--- src/rtl/spi_mnrch16.sv ---
// SPI mode-3 monarch: shifts one 16-bit command out MSB first while capturing the
// sensor's 16-bit reply. SCLK is clk/16 and comes straight from the divider MSB.
module spi_mnrch16 (
  input  logic        i_clk,
  input  logic        i_rst,
  input  logic        i_wrt,
  input  logic [15:0] i_wt_data,
  input  logic        i_miso,
  output logic        o_ss_n,
  output logic        o_sclk,
  output logic        o_mosi,
  output logic        o_done,
  output logic [15:0] o_rd_data
);

  typedef enum logic {IDLE, SHIFT} state_t;

  localparam logic [3:0] DIV_PRELOAD = 4'b1011;

  state_t      r_state;
  state_t      w_state_next;
  logic [15:0] r_shft_reg;
  logic [3:0]  r_sclk_div;
  logic        r_miso_smpl;
  logic [4:0]  r_shft_cnt;
  logic        r_smpl_taken;
  logic        r_ss_n;
  logic        r_done;

  logic        w_load;
  logic        w_smpl;
  logic        w_shift;
  logic        w_finish;

  always_ff @(posedge i_clk) begin
    if (i_rst) begin
      r_state <= IDLE;
    end else begin
      r_state <= w_state_next;
    end
  end

  // The first div==15 after start is the end of the front porch: nothing has been
  // sampled yet, so r_smpl_taken gates the shift until the first SCLK rise.
  always_comb begin
    w_state_next = r_state;
    w_load       = 1'b0;
    w_smpl       = 1'b0;
    w_shift      = 1'b0;
    w_finish     = 1'b0;
    case (r_state)
      IDLE: begin
        if (i_wrt) begin
          w_load       = 1'b1;
          w_state_next = SHIFT;
        end
      end
      SHIFT: begin
        w_smpl   = (r_sclk_div == 4'd7);
        w_shift  = (r_sclk_div == 4'd15) && r_smpl_taken;
        w_finish = w_shift && (r_shft_cnt == 5'd15);
        if (w_finish) begin
          w_state_next = IDLE;
        end
      end
      default: w_state_next = IDLE;
    endcase
  end

  always_ff @(posedge i_clk) begin
    if (i_rst) begin
      r_shft_reg   <= 16'h0000;
      r_sclk_div   <= DIV_PRELOAD;
      r_miso_smpl  <= 1'b0;
      r_shft_cnt   <= 5'd0;
      r_smpl_taken <= 1'b0;
      r_ss_n       <= 1'b1;
      r_done       <= 1'b0;
    end else if (w_load) begin
      r_shft_reg   <= i_wt_data;
      r_sclk_div   <= DIV_PRELOAD;
      r_shft_cnt   <= 5'd0;
      r_smpl_taken <= 1'b0;
      r_ss_n       <= 1'b0;
      r_done       <= 1'b0;
    end else if (r_state == SHIFT) begin
      // Reloading the preload on the last shift keeps SCLK high: no trailing fall.
      r_sclk_div <= w_finish ? DIV_PRELOAD : r_sclk_div + 4'd1;
      if (w_smpl) begin
        r_miso_smpl  <= i_miso;
        r_smpl_taken <= 1'b1;
      end
      if (w_shift) begin
        r_shft_reg <= {r_shft_reg[14:0], r_miso_smpl};
        r_shft_cnt <= r_shft_cnt + 5'd1;
      end
      if (w_finish) begin
        r_ss_n <= 1'b1;
        r_done <= 1'b1;
      end
    end
  end

  assign o_ss_n    = r_ss_n;
  assign o_sclk    = r_sclk_div[3];
  assign o_mosi    = r_shft_reg[15];
  assign o_done    = r_done;
  assign o_rd_data = r_shft_reg;

endmodule

--- config.mk ---
export PLATFORM = ihp-sg13g2
export DESIGN_NAME = spi_mnrch16
export DESIGN_NICKNAME = d
export VERILOG_FILES = /design/src/rtl/spi_mnrch16.sv
export SDC_FILE = /design/constraint.sdc
export NUM_CORES = 1
export LEC_CHECK = 0
export BUFFER_PORTS_ARGS = -buffer_cell sg13g2_buf_1
export CORE_ASPECT_RATIO = 1.1
export CORE_MARGIN = 24
export CORE_UTILIZATION = 56
export DETAILED_ROUTE_END_ITERATION = 8
export PLACE_DENSITY = 0.86
export SLEW_MARGIN = 20
export SYNTH_ARGS = -nofsm -noshare
export SYNTH_HDL_FRONTEND = slang
export SYNTH_SLANG_ARGS = --single-unit
--- constraint.sdc ---
create_clock -name i_clk -period 3.3 [get_ports i_clk]
set_input_delay 0.165 -clock i_clk [delete_from_list [all_inputs] [get_ports i_clk]]
set_output_delay 0.165 -clock i_clk [all_outputs]
set_load 0.02 [all_outputs]
# Yosys cells after proc, flatten, opt, wreduce, memory -nomap -nowiden
# Cells that the tools add are included.
word_totals:
  register_bits: 30
  in_bits: 20
  output_inout_bits: 20
  word_cells: 41
op_classes:
  addsub: 2
  n_eq_ne: 3
  n_mux: 14
  bitwise: 2
  reduce_logical: 12
ops:
  columns: ["cell", "n"]
  rows:
  - ["$mux W16", 3]
  - ["$reduce_and A2 Y1", 5]
  - ["$mux W1", 9]
  - ["$reduce_bool A2 Y1", 3]
  - ["$add A5 B1 Y5 const B", 1]
  - ["$eq A5 B4 Y1 const B", 1]
  - ["$add A4 B1 Y4 const B", 1]
  - ["$eq A4 B3 Y1 const B", 1]
  - ["$eq A4 B4 Y1 const B", 1]
  - ["$mux W4", 1]
  - ["$reduce_and A3 Y1", 1]
  - ["$logic_and A1 B1 Y1", 2]
  - ["$not A1 Y1", 2]
  - ["$pmux W1 S2", 1]
  - ["$reduce_or A2 Y1", 1]

# Logic depth before layout (Yosys ltp)
# Gate-level depths: netlist of run 1.
depth:
  ltp_word: 7
  mapped_depth: 6
  mapped_depth_nobuf: 4

# Least setup slack after synthesis of run 1
# Ideal clock, no wire load.
synth_timing:
  path_kind: "register to register"
  startpoint: "register r_state"
  endpoint: "register r_shft_reg[10], in the netlist o_rd_data[10]"
  setup_ns: 0.126
  t_arrival_ns: 0.925
  t_required_ns: 3.174
  slack_ns: 2.249
  path_stages_with_launch: 6
  n_path_buf: 1
  period_less_slack_ns: 1.051
  path_cell_list: "dfrbpq_1 > nand4_1 > nor2_2 > buf_8 > a22oi_1 > a21oi_1"
synth_between:
  elab_chain_cells: 3
  word_cells_on_any_way: 6
  classes_between: "mux (3); reduce/logical (3)"
synth_rtl:
  columns: ["element", "line_no", "source"]
  rows:
  - ["start, declared", "20", "state_t r_state;"]
  - ["start signal, assigned", "39", "r_state <= w_state_next;"]
  - ["$mux W1", "51", "case (r_state)"]
  - ["$reduce_bool A2 Y1 (no source line)", null, null]
  - ["$reduce_and A2 Y1 (no source line)", null, null]
  - ["end signal, assigned", "80", "r_shft_reg <= i_wt_data;"]
  - ["end signal, assigned", "94", "r_shft_reg <= {r_shft_reg[14:0], r_miso_smpl};"]
  - ["end, declared", "22", "logic [15:0] r_shft_reg;"]
# Parallel ways exist; a longest one is shown, timed or not.
# A chain may end at the register's enable or synchronous reset.

# Final worst setup path of run 1
layout_timing:
  startpoint: "register r_state"
  endpoint: "register r_shft_reg[9], in the netlist o_rd_data[9]"
# Same word-level chain as after synthesis.

==> results of run 1 <==
## cell usage after synthesis, drive strengths merged
library cell	number
a21o	1
a21oi	17
mux2	1
nor4	2
nor2	15
o21ai	3
buf	9
and2	2
nand3	3
nand4	3
nand2	20
a22oi	15
nand2b	4
and4	1
nor3	4
xor2	4
nor2b	1
tiehi	1
xnor2	3
or2	1
dfrbpq	30
## placed cells by master (no fill, tap or decap), types with 2 or more instances in the layout
master / Yosys / layout
tiehi: 1 / 30
o21ai_1: 3 / 3
a21oi_1: 16 / 16
nand4_1: 3 / 3
buf_2: 1 / 9
nor4_1: 2 / 2
a22oi_1: 15 / 15
nand3_1: 3 / 3
nor3_1: 4 / 4
dfrbpq_1: 30 / 30
xnor2_1: 3 / 3
buf_1: 7 / 47
inv_1: 0 / 2
nor2_1: 14 / 14
xor2_1: 4 / 4
and2_1: 2 / 2
nand2_1: 20 / 20
nand2b_1: 4 / 4
## cell type report
| type | instances | area share [%] |
|---|---|---|
| tie cells | 30 | 7.101 |
| clock inverters | 2 | 0.3550 |
| repair buffers | 47 | 11.12 |
| flip-flops and latches | 30 | 47.93 |
| multi-input cells | 100 | 30.83 |
| clock buffers | 9 | 2.663 |
## power breakdown
part	switching [uW]	internal (uW)
combinational	33.0	17.9
clock	80.0	55.1
sequential	7.70	503
total	121	576
## flip-flops by register name, summed over array words and instances, names as in the netlist
name and cells:
r_miso_smpl 1, o_ss_n 1, r_smpl_taken 1, o_rd_data 16, r_sclk_div 4, o_done 1, r_state 1, r_shft_cnt 5
## cell families after synthesis
kind of cell    count (synthesis)  synth area share, %
xor+xnor                        7                4.056
simple gates                   56                18.47
flops                          30                58.67
buf+inv                         9                3.332
other cells                     1               0.2897
mux                             1               0.7243
compound gates                 36                14.46
## per-layer routing
metal	track usage, %	vias to the layer above
Metal1	-	636
Metal2	15.40	553
Metal3	7.798	18
Metal4	0	3
Metal5	0	-
## critical path: cells and delay by family (launching register included)
kind	cells	cell delay [ns]
AO/OA/AOI/OAI	2	0.17
buffers and inverters	2	0.36
flip-flops	1	0.26
AND/OR/NAND/NOR	2	0.49
## final timing paths
path              slack [ns]  depth (start not counted)            to  startpoint
hold / removal          0.11                          3   r_miso_smpl      i_miso
hold reg to reg         0.31                          2        o_done      o_done
setup reg to reg        1.91                          6  o_rd_data[9]     r_state
setup / recovery        1.91                          6  o_rd_data[9]     r_state
## per-stage QoR
step / setup WS (ns) / hold WS [ns] / area, um2 / cells
2_1_floorplan: 2.249 / 0.2708 / 2716 / 169
3_3_place_gp: 1.990 / 0.2916 / 2974 / 207
3_5_place_dp: 1.928 / 0.3035 / 2974 / 207
4_1_cts: 1.922 / 0.1027 / 3066 / 218
5_1_grt: 1.750 / 0.09081 / 3066 / 218
6_report: 1.907 / 0.1147 / 3066 / 218
==> impl_metrics.ini, run 1 <==
[die]
die_w_um = 111.8
die_area_um2 = 13210
core_um2 = 4072
ios = 40
die_h_um = 118.2
tap_cells = 0
start_util_pct = 61.54
rows = 17

[detailed_routing]
final_antenna_net_count = 0
drc_errors = 0
wl_metal2_um = 2882
dr_wl_metal3_um = 2033
wl_metal4_um = 102
wl_per_cell_um = 23.05
via_per_inst = 5.550
dr.pass1.iters = 4
drtIter0Drc = 53
drt_wl_total_um = 5024
vias = 1210
top_layer = Metal5

[sta]
drv_slew = 0
max_freq_mhz = 717.7
slew_headroom_pct = 84.49
setup_viol = 0
min_period_over_period_pct = 42.22
rsz0062_at_grt = false
fanout_violations = 0
hold_violations = 0
setup_tns_ns = 0
fin_crit_ns = 1.393
clock-skew-final_ns = 0.006985
worst-slew-pin-transition_ns = 0.3890

[cts]
cts-resized-gates = 0
cts-root-buf = buf_2
clkTransAtPathRegs_ns = 0.05
insertion_delay_ns = 0.23
cts_buffers = 9
cts_tree = built
cts_setup_buffers = 0
cts_hold_buf = 0
htree_levels = 3
clockBufferDepth = 2
clock-sinks = 30

[logic_synthesis]
ys_warn_count = 1
synth_area_leaders = dfrbpq_1, a22oi_1, a21oi_1
synth_cell_types = 25
syn-cell-area_um2 = 2506
synth-seq-cells = 30
synth_top_area_share_pct = 58.67
synth_cells = 140
ys_seq_area_share_pct = 58.67
syn_avg_cell_area_um2 = 17.90
synth_top_area_cell = dfrbpq_1

[worst_setup_path]
worstPathArrival_ns = 1.50
path_class = flop to flop
critPathMaxFanout = 8
path_cells = nand4_1, nor2_2, buf_1, buf_1, a22oi_1, a21oi_1
crit_path_max_incr_delay_ns = 0.29
start_kind = flop
cp-end-kind = flop
cpMostUsedCell = buf_1
required_ns = 3.40
cp_slowest_cell = nand4_1

[cells_and_area]
fin_util_pct = 75.31
fillers = 166
ff_latch_area_um2 = 1470
drive_above_1_share_pct = 5.046
final_nets = 238
antenna_cells = 0
area_growth_pct = 22.38
multi_input_area_um2 = 945.3

[global_routing]
grt_start_max_net_pins = 9
grt-ovfl-total = 0
antenna_found_initial = 0
track_usage_pct = 5.575
grt_pass1_wl_um = 7819
grt_pass1_vias = 1210

[hold_path]
hp-class = input port to flop

[pwr]
leakage_uw = 0.07880
power.total_uw = 696.6
ir_drop_v = 0.002238
power_density_nw_per_um2 = 227.2

[status]
outcome = completed

[run]
maxCapViolations = 0

[place]
dp_hpwl_um = 4031
io_buffers = 39
gp_congestion = 0.5386
Note: power is estimated with default switching activity, not from simulation.
==> run 2, diff against run 1 <==
--- a/config.mk
+++ b/config.mk
@@ -8,9 +8,9 @@
 export BUFFER_PORTS_ARGS = -buffer_cell sg13g2_buf_1
 export CORE_ASPECT_RATIO = 1.1
 export CORE_MARGIN = 24
-export CORE_UTILIZATION = 56
+export CORE_UTILIZATION = 47
 export DETAILED_ROUTE_END_ITERATION = 8
-export PLACE_DENSITY = 0.86
+export PLACE_DENSITY = 0.76
 export SLEW_MARGIN = 20
 export SYNTH_ARGS = -nofsm -noshare
 export SYNTH_HDL_FRONTEND = slang
==> constraint.sdc (replaced) <==
create_clock -name i_clk -period 1.25 [get_ports i_clk]
set_input_delay 0.0625 -clock i_clk [delete_from_list [all_inputs] [get_ports i_clk]]
set_output_delay 0.0625 -clock i_clk [all_outputs]
set_load 0.02 [all_outputs]
==> impl_metrics.ini, run 2 (synthesis results as in run 1) <==
[detailed_routing]
wl_metal2_um = 2723
drt_wl_total_um = 4968
dr_wl_metal3_um = 2105
top_layer = Metal4
drtIter0Drc = 86
wl_per_cell_um = 22.28
vias = 1208
final_antenna_net_count = 0
wl_metal4_um = 139
drc_errors = 0
via_per_inst = 5.417
dr.pass1.iters = 4

[die]
core_um2 = 4999
start_util_pct = 50.13
rows = 19
die_area_um2 = 14650
die_w_um = 117.6
ios = 40
tap_cells = 0
die_h_um = 124.6

[hold_path]
hp-start = i_wt_data[1]
hp-class = input port to flop
hold_depth = 3
min_to = o_rd_data[1]

[cells_and_area]
layout_commonest_cell = buf_1
area_growth_pct = 25.92
drive_above_1_share_pct = 5.830
final_cell_mix = buf_1, dfrbpq_1, tiehi
design_area_um2 = 3155
antenna_cells = 0
final_nets = 243
largest_register_ffs = 16

[worst_setup_path]
required_ns = 1.33
start_kind = flop
timing.rr.start = r_state
rr_worst_depth = 5
r2r-end = o_rd_data[9]
path_class = flop to flop
rrSetupSlack_ns = 0.11
worstPathArrival_ns = 1.22
critPathMaxFanout = 8
cp-end-kind = flop

[pwr]
leakage_uw = 0.1292
p_sw_share_pct = 16.72
p_comb_share_pct = 6.8
power_frac_seq_pct = 68.3
power_density_nw_per_um2 = 627.4
p_int_uw = 1648
p_sw_uw = 330.9
pwr-share-clk_pct = 24.8
ir_drop_v = 0.003800

[cts]
cts_tree = built
cts-root-buf = buf_4
htree_levels = 3
insertion_delay_ns = 0.21
clock-sinks = 30
cts_hold_buf = 0
clkTransAtPathRegs_ns = 0.04
clockBufferDepth = 2
cts_buffers = 9

[global_routing]
grt_pass1_wl_um = 7804
grt-ovfl-total = 0
antenna_found_initial = 0
grt_start_max_net_pins = 9
grt_pass1_vias = 1225
track_usage_pct = 4.961

[sta]
hold_violations = 0
worst-slew-pin-transition_ns = 0.1959
fanout_violations = 0
min_period_over_period_pct = 91.10
fin_crit_ns = 1.139
max_freq_mhz = 878.2
setup_tns_ns = 0
slew_headroom_pct = 92.19
setup_viol = 0
clock-skew-final_ns = 0.005079
drv_slew = 0

[run]
maxCapViolations = 0

[place]
dp_hpwl_um = 3955
post_dp_cell_area_um2 = 2997
gp_congestion = 0.5283
io_buffers = 39

[status]
outcome = completed
## run 2: cell count changes in the layout (fill, tap and decap cells not counted)
cell	change
buf_1	+3
buf_4	+9
buf_2	-7
## run 2: power by group through the flow
stage                     registers, uW  clock network (uW)  logic (uW)
after floorplan                    1380                   0        67.8
after global placement             1360                   0         133
after detailed placement           1370                   0         135
after CTS                          1350                 508         135
after global routing               1350                 555         153
final                              1350                 492         136
## run 2: stage by stage
step / total power [uW] / instances / worst slack (ns) / hold slack, ns / utilization, %
3_3_place_gp: 1497 / 210 / 0.1503 / 0.2411 / 59.96
5_1_grt: 2063 / 223 / -0.005928 / 0.03099 / 63.12
4_1_cts: 1996 / 221 / 0.06141 / 0.03185 / 62.79
2_1_floorplan: 1447 / 169 / 0.1988 / 0.1683 / -
6_report: 1980 / 223 / 0.1113 / 0.04106 / 63.12
3_5_place_dp: 1500 / 210 / 0.07609 / 0.2463 / 59.96
## run 2: how the worst max path moves through the flow
stage                       start            end  slack [ns]
after detailed placement  r_state   o_rd_data[9]        0.08
final                     r_state   o_rd_data[9]        0.11
after global routing      r_state  o_rd_data[11]      -0.006
after global placement    r_state   o_rd_data[9]        0.15
after floorplan           r_state  o_rd_data[10]        0.20
after CTS                 r_state   o_rd_data[9]        0.06
## run 2: critical path, stage by stage, from the launching register on
cell,delay (ns)
dfrbpq_1,0.25
nand4_1,0.22
nor2_2,0.16
buf_1,0.19
a22oi_1,0.10
a21oi_1,0.09
## run 2: layout make-up
cell class,count,area [um2]
Timing Repair Buffer,52,381.0
Clock inverter,2,10.89
Tie cell,30,217.7
Sequential cell,30,1470
Fill cell,258,1843
Clock buffer,9,130.6
Multi-Input combinational cell,100,945.3
## run 2: layer usage
layer,vias to the layer above,track usage [%]
Metal5,-,0
Metal4,0,0
Metal2,534,13.25
Metal1,650,-
Metal3,24,7.299
## run 2: what timing repair did
item	in CTS	in global routing
setup buffers	0	2
gates resized for setup	0	1
setup endpoints to repair	0	8
==> run 3, diff against run 2 <==
--- a/config.mk
+++ b/config.mk
@@ -5,10 +5,11 @@
 export SDC_FILE = /design/constraint.sdc
 export NUM_CORES = 1
 export LEC_CHECK = 0
+export ABC_AREA = 1
 export BUFFER_PORTS_ARGS = -buffer_cell sg13g2_buf_1
 export CORE_ASPECT_RATIO = 1.1
-export CORE_MARGIN = 24
-export CORE_UTILIZATION = 47
+export CORE_MARGIN = 25
+export CORE_UTILIZATION = 48
 export DETAILED_ROUTE_END_ITERATION = 8
 export PLACE_DENSITY = 0.76
 export SLEW_MARGIN = 20
==> impl_metrics.ini, run 3 <==
[sta]
slew_headroom_pct = 91.66
hold_violations = 0
worst-slew-pin-transition_ns = 0.2092
fin_crit_ns = 1.103
fanout_violations = 0
setup_viol = 0
max_freq_mhz = 906.5
min_period_over_period_pct = 88.25
rsz0062_at_grt = false
drv_slew = 0
clock-skew-final_ns = 0.003787
setup_tns_ns = 0

[global_routing]
metal3_usage_pct = 7.272
grtUsagemetal4_pct = 0.05647
busiest_layer = Metal2
grt_start_max_net_pins = 9
grt_pass1_vias = 1351
grt_use_metal2_pct = 11.35
grt-ovfl-total = 0
antenna_found_initial = 0
grt_pass1_wl_um = 8049
track_usage_pct = 4.554

[logic_synthesis]
ys_warn_count = 1
synthFlopType = dfrbpq_1
ys_top_cells_by_count = nand2_1, dfrbpq_1, a21oi_1
syn_avg_cell_area_um2 = 15.61
synth-seq-cells = 30
synth_area_leaders = dfrbpq_1, nand2_1, a21oi_1
synth_top_area_cell = dfrbpq_1
synth_top_area_share_pct = 52.60
ys_seq_area_share_pct = 52.60
synth_cell_types = 21
syn-cell-area_um2 = 2794
synth_cells = 179
synth.most_common_cell = nand2_1

[die]
die_w_um = 122.7
start_util_pct = 51.33
die_area_um2 = 15960
ios = 40
core_um2 = 5443
die_h_um = 130.0
rows = 20
tap_cells = 0

[worst_setup_path]
crit_start = r_state
timing.rr.start = r_state
cp-endpoint = r_shft_cnt[4]
critPathMaxFanout = 7
crit_path_max_incr_delay_ns = 0.24
rrSetupSlack_ns = 0.15
required_ns = 1.34
r2r-end = r_shft_cnt[4]
cp_slowest_cell = dfrbpq_1
start_kind = flop
cp-end-kind = flop
path_cells = nand3_1, nor2_2, buf_1, nand3b_1, a21oi_1
worstPathArrival_ns = 1.19
path_class = flop to flop
rr_worst_depth = 5

[place]
gp_congestion = 0.4968
post_dp_cell_area_um2 = 3273
dp_hpwl_um = 4189
io_buffers = 39

[detailed_routing]
via_per_inst = 4.869
final_antenna_net_count = 0
drc_errors = 0
drt_wl_total_um = 5085
drtIter0Drc = 58
wl_per_cell_um = 19.56
vias = 1266
dr.pass1.iters = 4

[run]
maxCapViolations = 0

[cts]
clockBufferDepth = 2
cts_buffers = 9
htree_levels = 3
clkTransAtPathRegs_ns = 0.04
cts-root-buf = buf_4
cts_hold_buf = 0
cts_setup_buffers = 0
insertion_delay_ns = 0.22
cts_tree = built
clock-sinks = 30
cts-resized-gates = 0

[cells_and_area]
final_nets = 280
design_area_um2 = 3417
antenna_cells = 0
final_cell_mix = buf_1, nand2_1, dfrbpq_1, tiehi, a21oi_1
drive_above_1_share_pct = 13.85
layout_commonest_cell = buf_1
area_growth_pct = 22.27
largest_register_ffs = 16
fin_util_pct = 62.77

[status]
outcome = completed

[pwr]
power_density_nw_per_um2 = 584.5
ir_drop_v = 0.01025
leakage_uw = 0.1305

[hold_path]
hp-class = input port to flop
## run 3: area by class of cell
| class | count | area, um2 |
|---|---|---|
| flip-flops and latches | 30 | 1470 |
| clock buffers | 9 | 130.6 |
| clock inverters | 2 | 10.89 |
| inverters | 16 | 87.09 |
| multi-input cells | 125 | 1147 |
| repair buffers | 48 | 353.8 |
| tie cells | 30 | 217.7 |
| fillers | 335 | 2027 |
## run 3: worst min-delay path by stage
| stage | from | endpoint | slack (ns) | depth (start not counted) |
|---|---|---|---|---|
| after detailed placement | i_miso | r_miso_smpl | 0.27 | 3 |
| after CTS | i_miso | r_miso_smpl | 0.03 | 3 |
| after global placement | i_miso | r_miso_smpl | 0.26 | 3 |
| after floorplan | i_wrt | r_state | 0.18 | 2 |
| final | i_miso | r_miso_smpl | 0.04 | 3 |
| after global routing | i_miso | r_miso_smpl | 0.05 | 3 |
## run 3: critical path: cells and delay by family, from the launching register on
family / cells / cell delay (ns)
AO/OA/AOI/OAI: 1 / 0.08
buffers and inverters: 1 / 0.18
flip-flops: 1 / 0.24
AND/OR/NAND/NOR: 3 / 0.47
## run 3: where the power goes
part	switching, uW	internal, uW
registers	19.9	1330
clock network	220	267
logic	101	59.9
total	341	1660
## run 3: kinds of logic after synthesis
family                    share of synthesized area (%)
DFF                                               52.60
and+or+nand+nor                                   25.97
AOI/OAI and AO/OA                                 14.02
xor gates and xnor gates                          1.039
buffers and inverters                             6.104
other                                            0.2597
## run 3: through the flow
stage               hold WS, ns  std cells  setup WS, ns  total power (uW)
global route            0.05351        260       0.03003              2073
global placement         0.2619        249        0.1661              1523
floorplan                0.1793        208        0.2761              1472
finish                  0.04449        260        0.1468              1997
detailed placement       0.2691        249        0.1405              1524
CTS                     0.03408        260        0.1215              2011
## run 3: routing by layer
layer   routed length (um)  vias to the layer above
Metal1                   -                      724
Metal2                2817                      523
Metal3                2196                       17
Metal4                  64                        2
Metal5                   7                        -
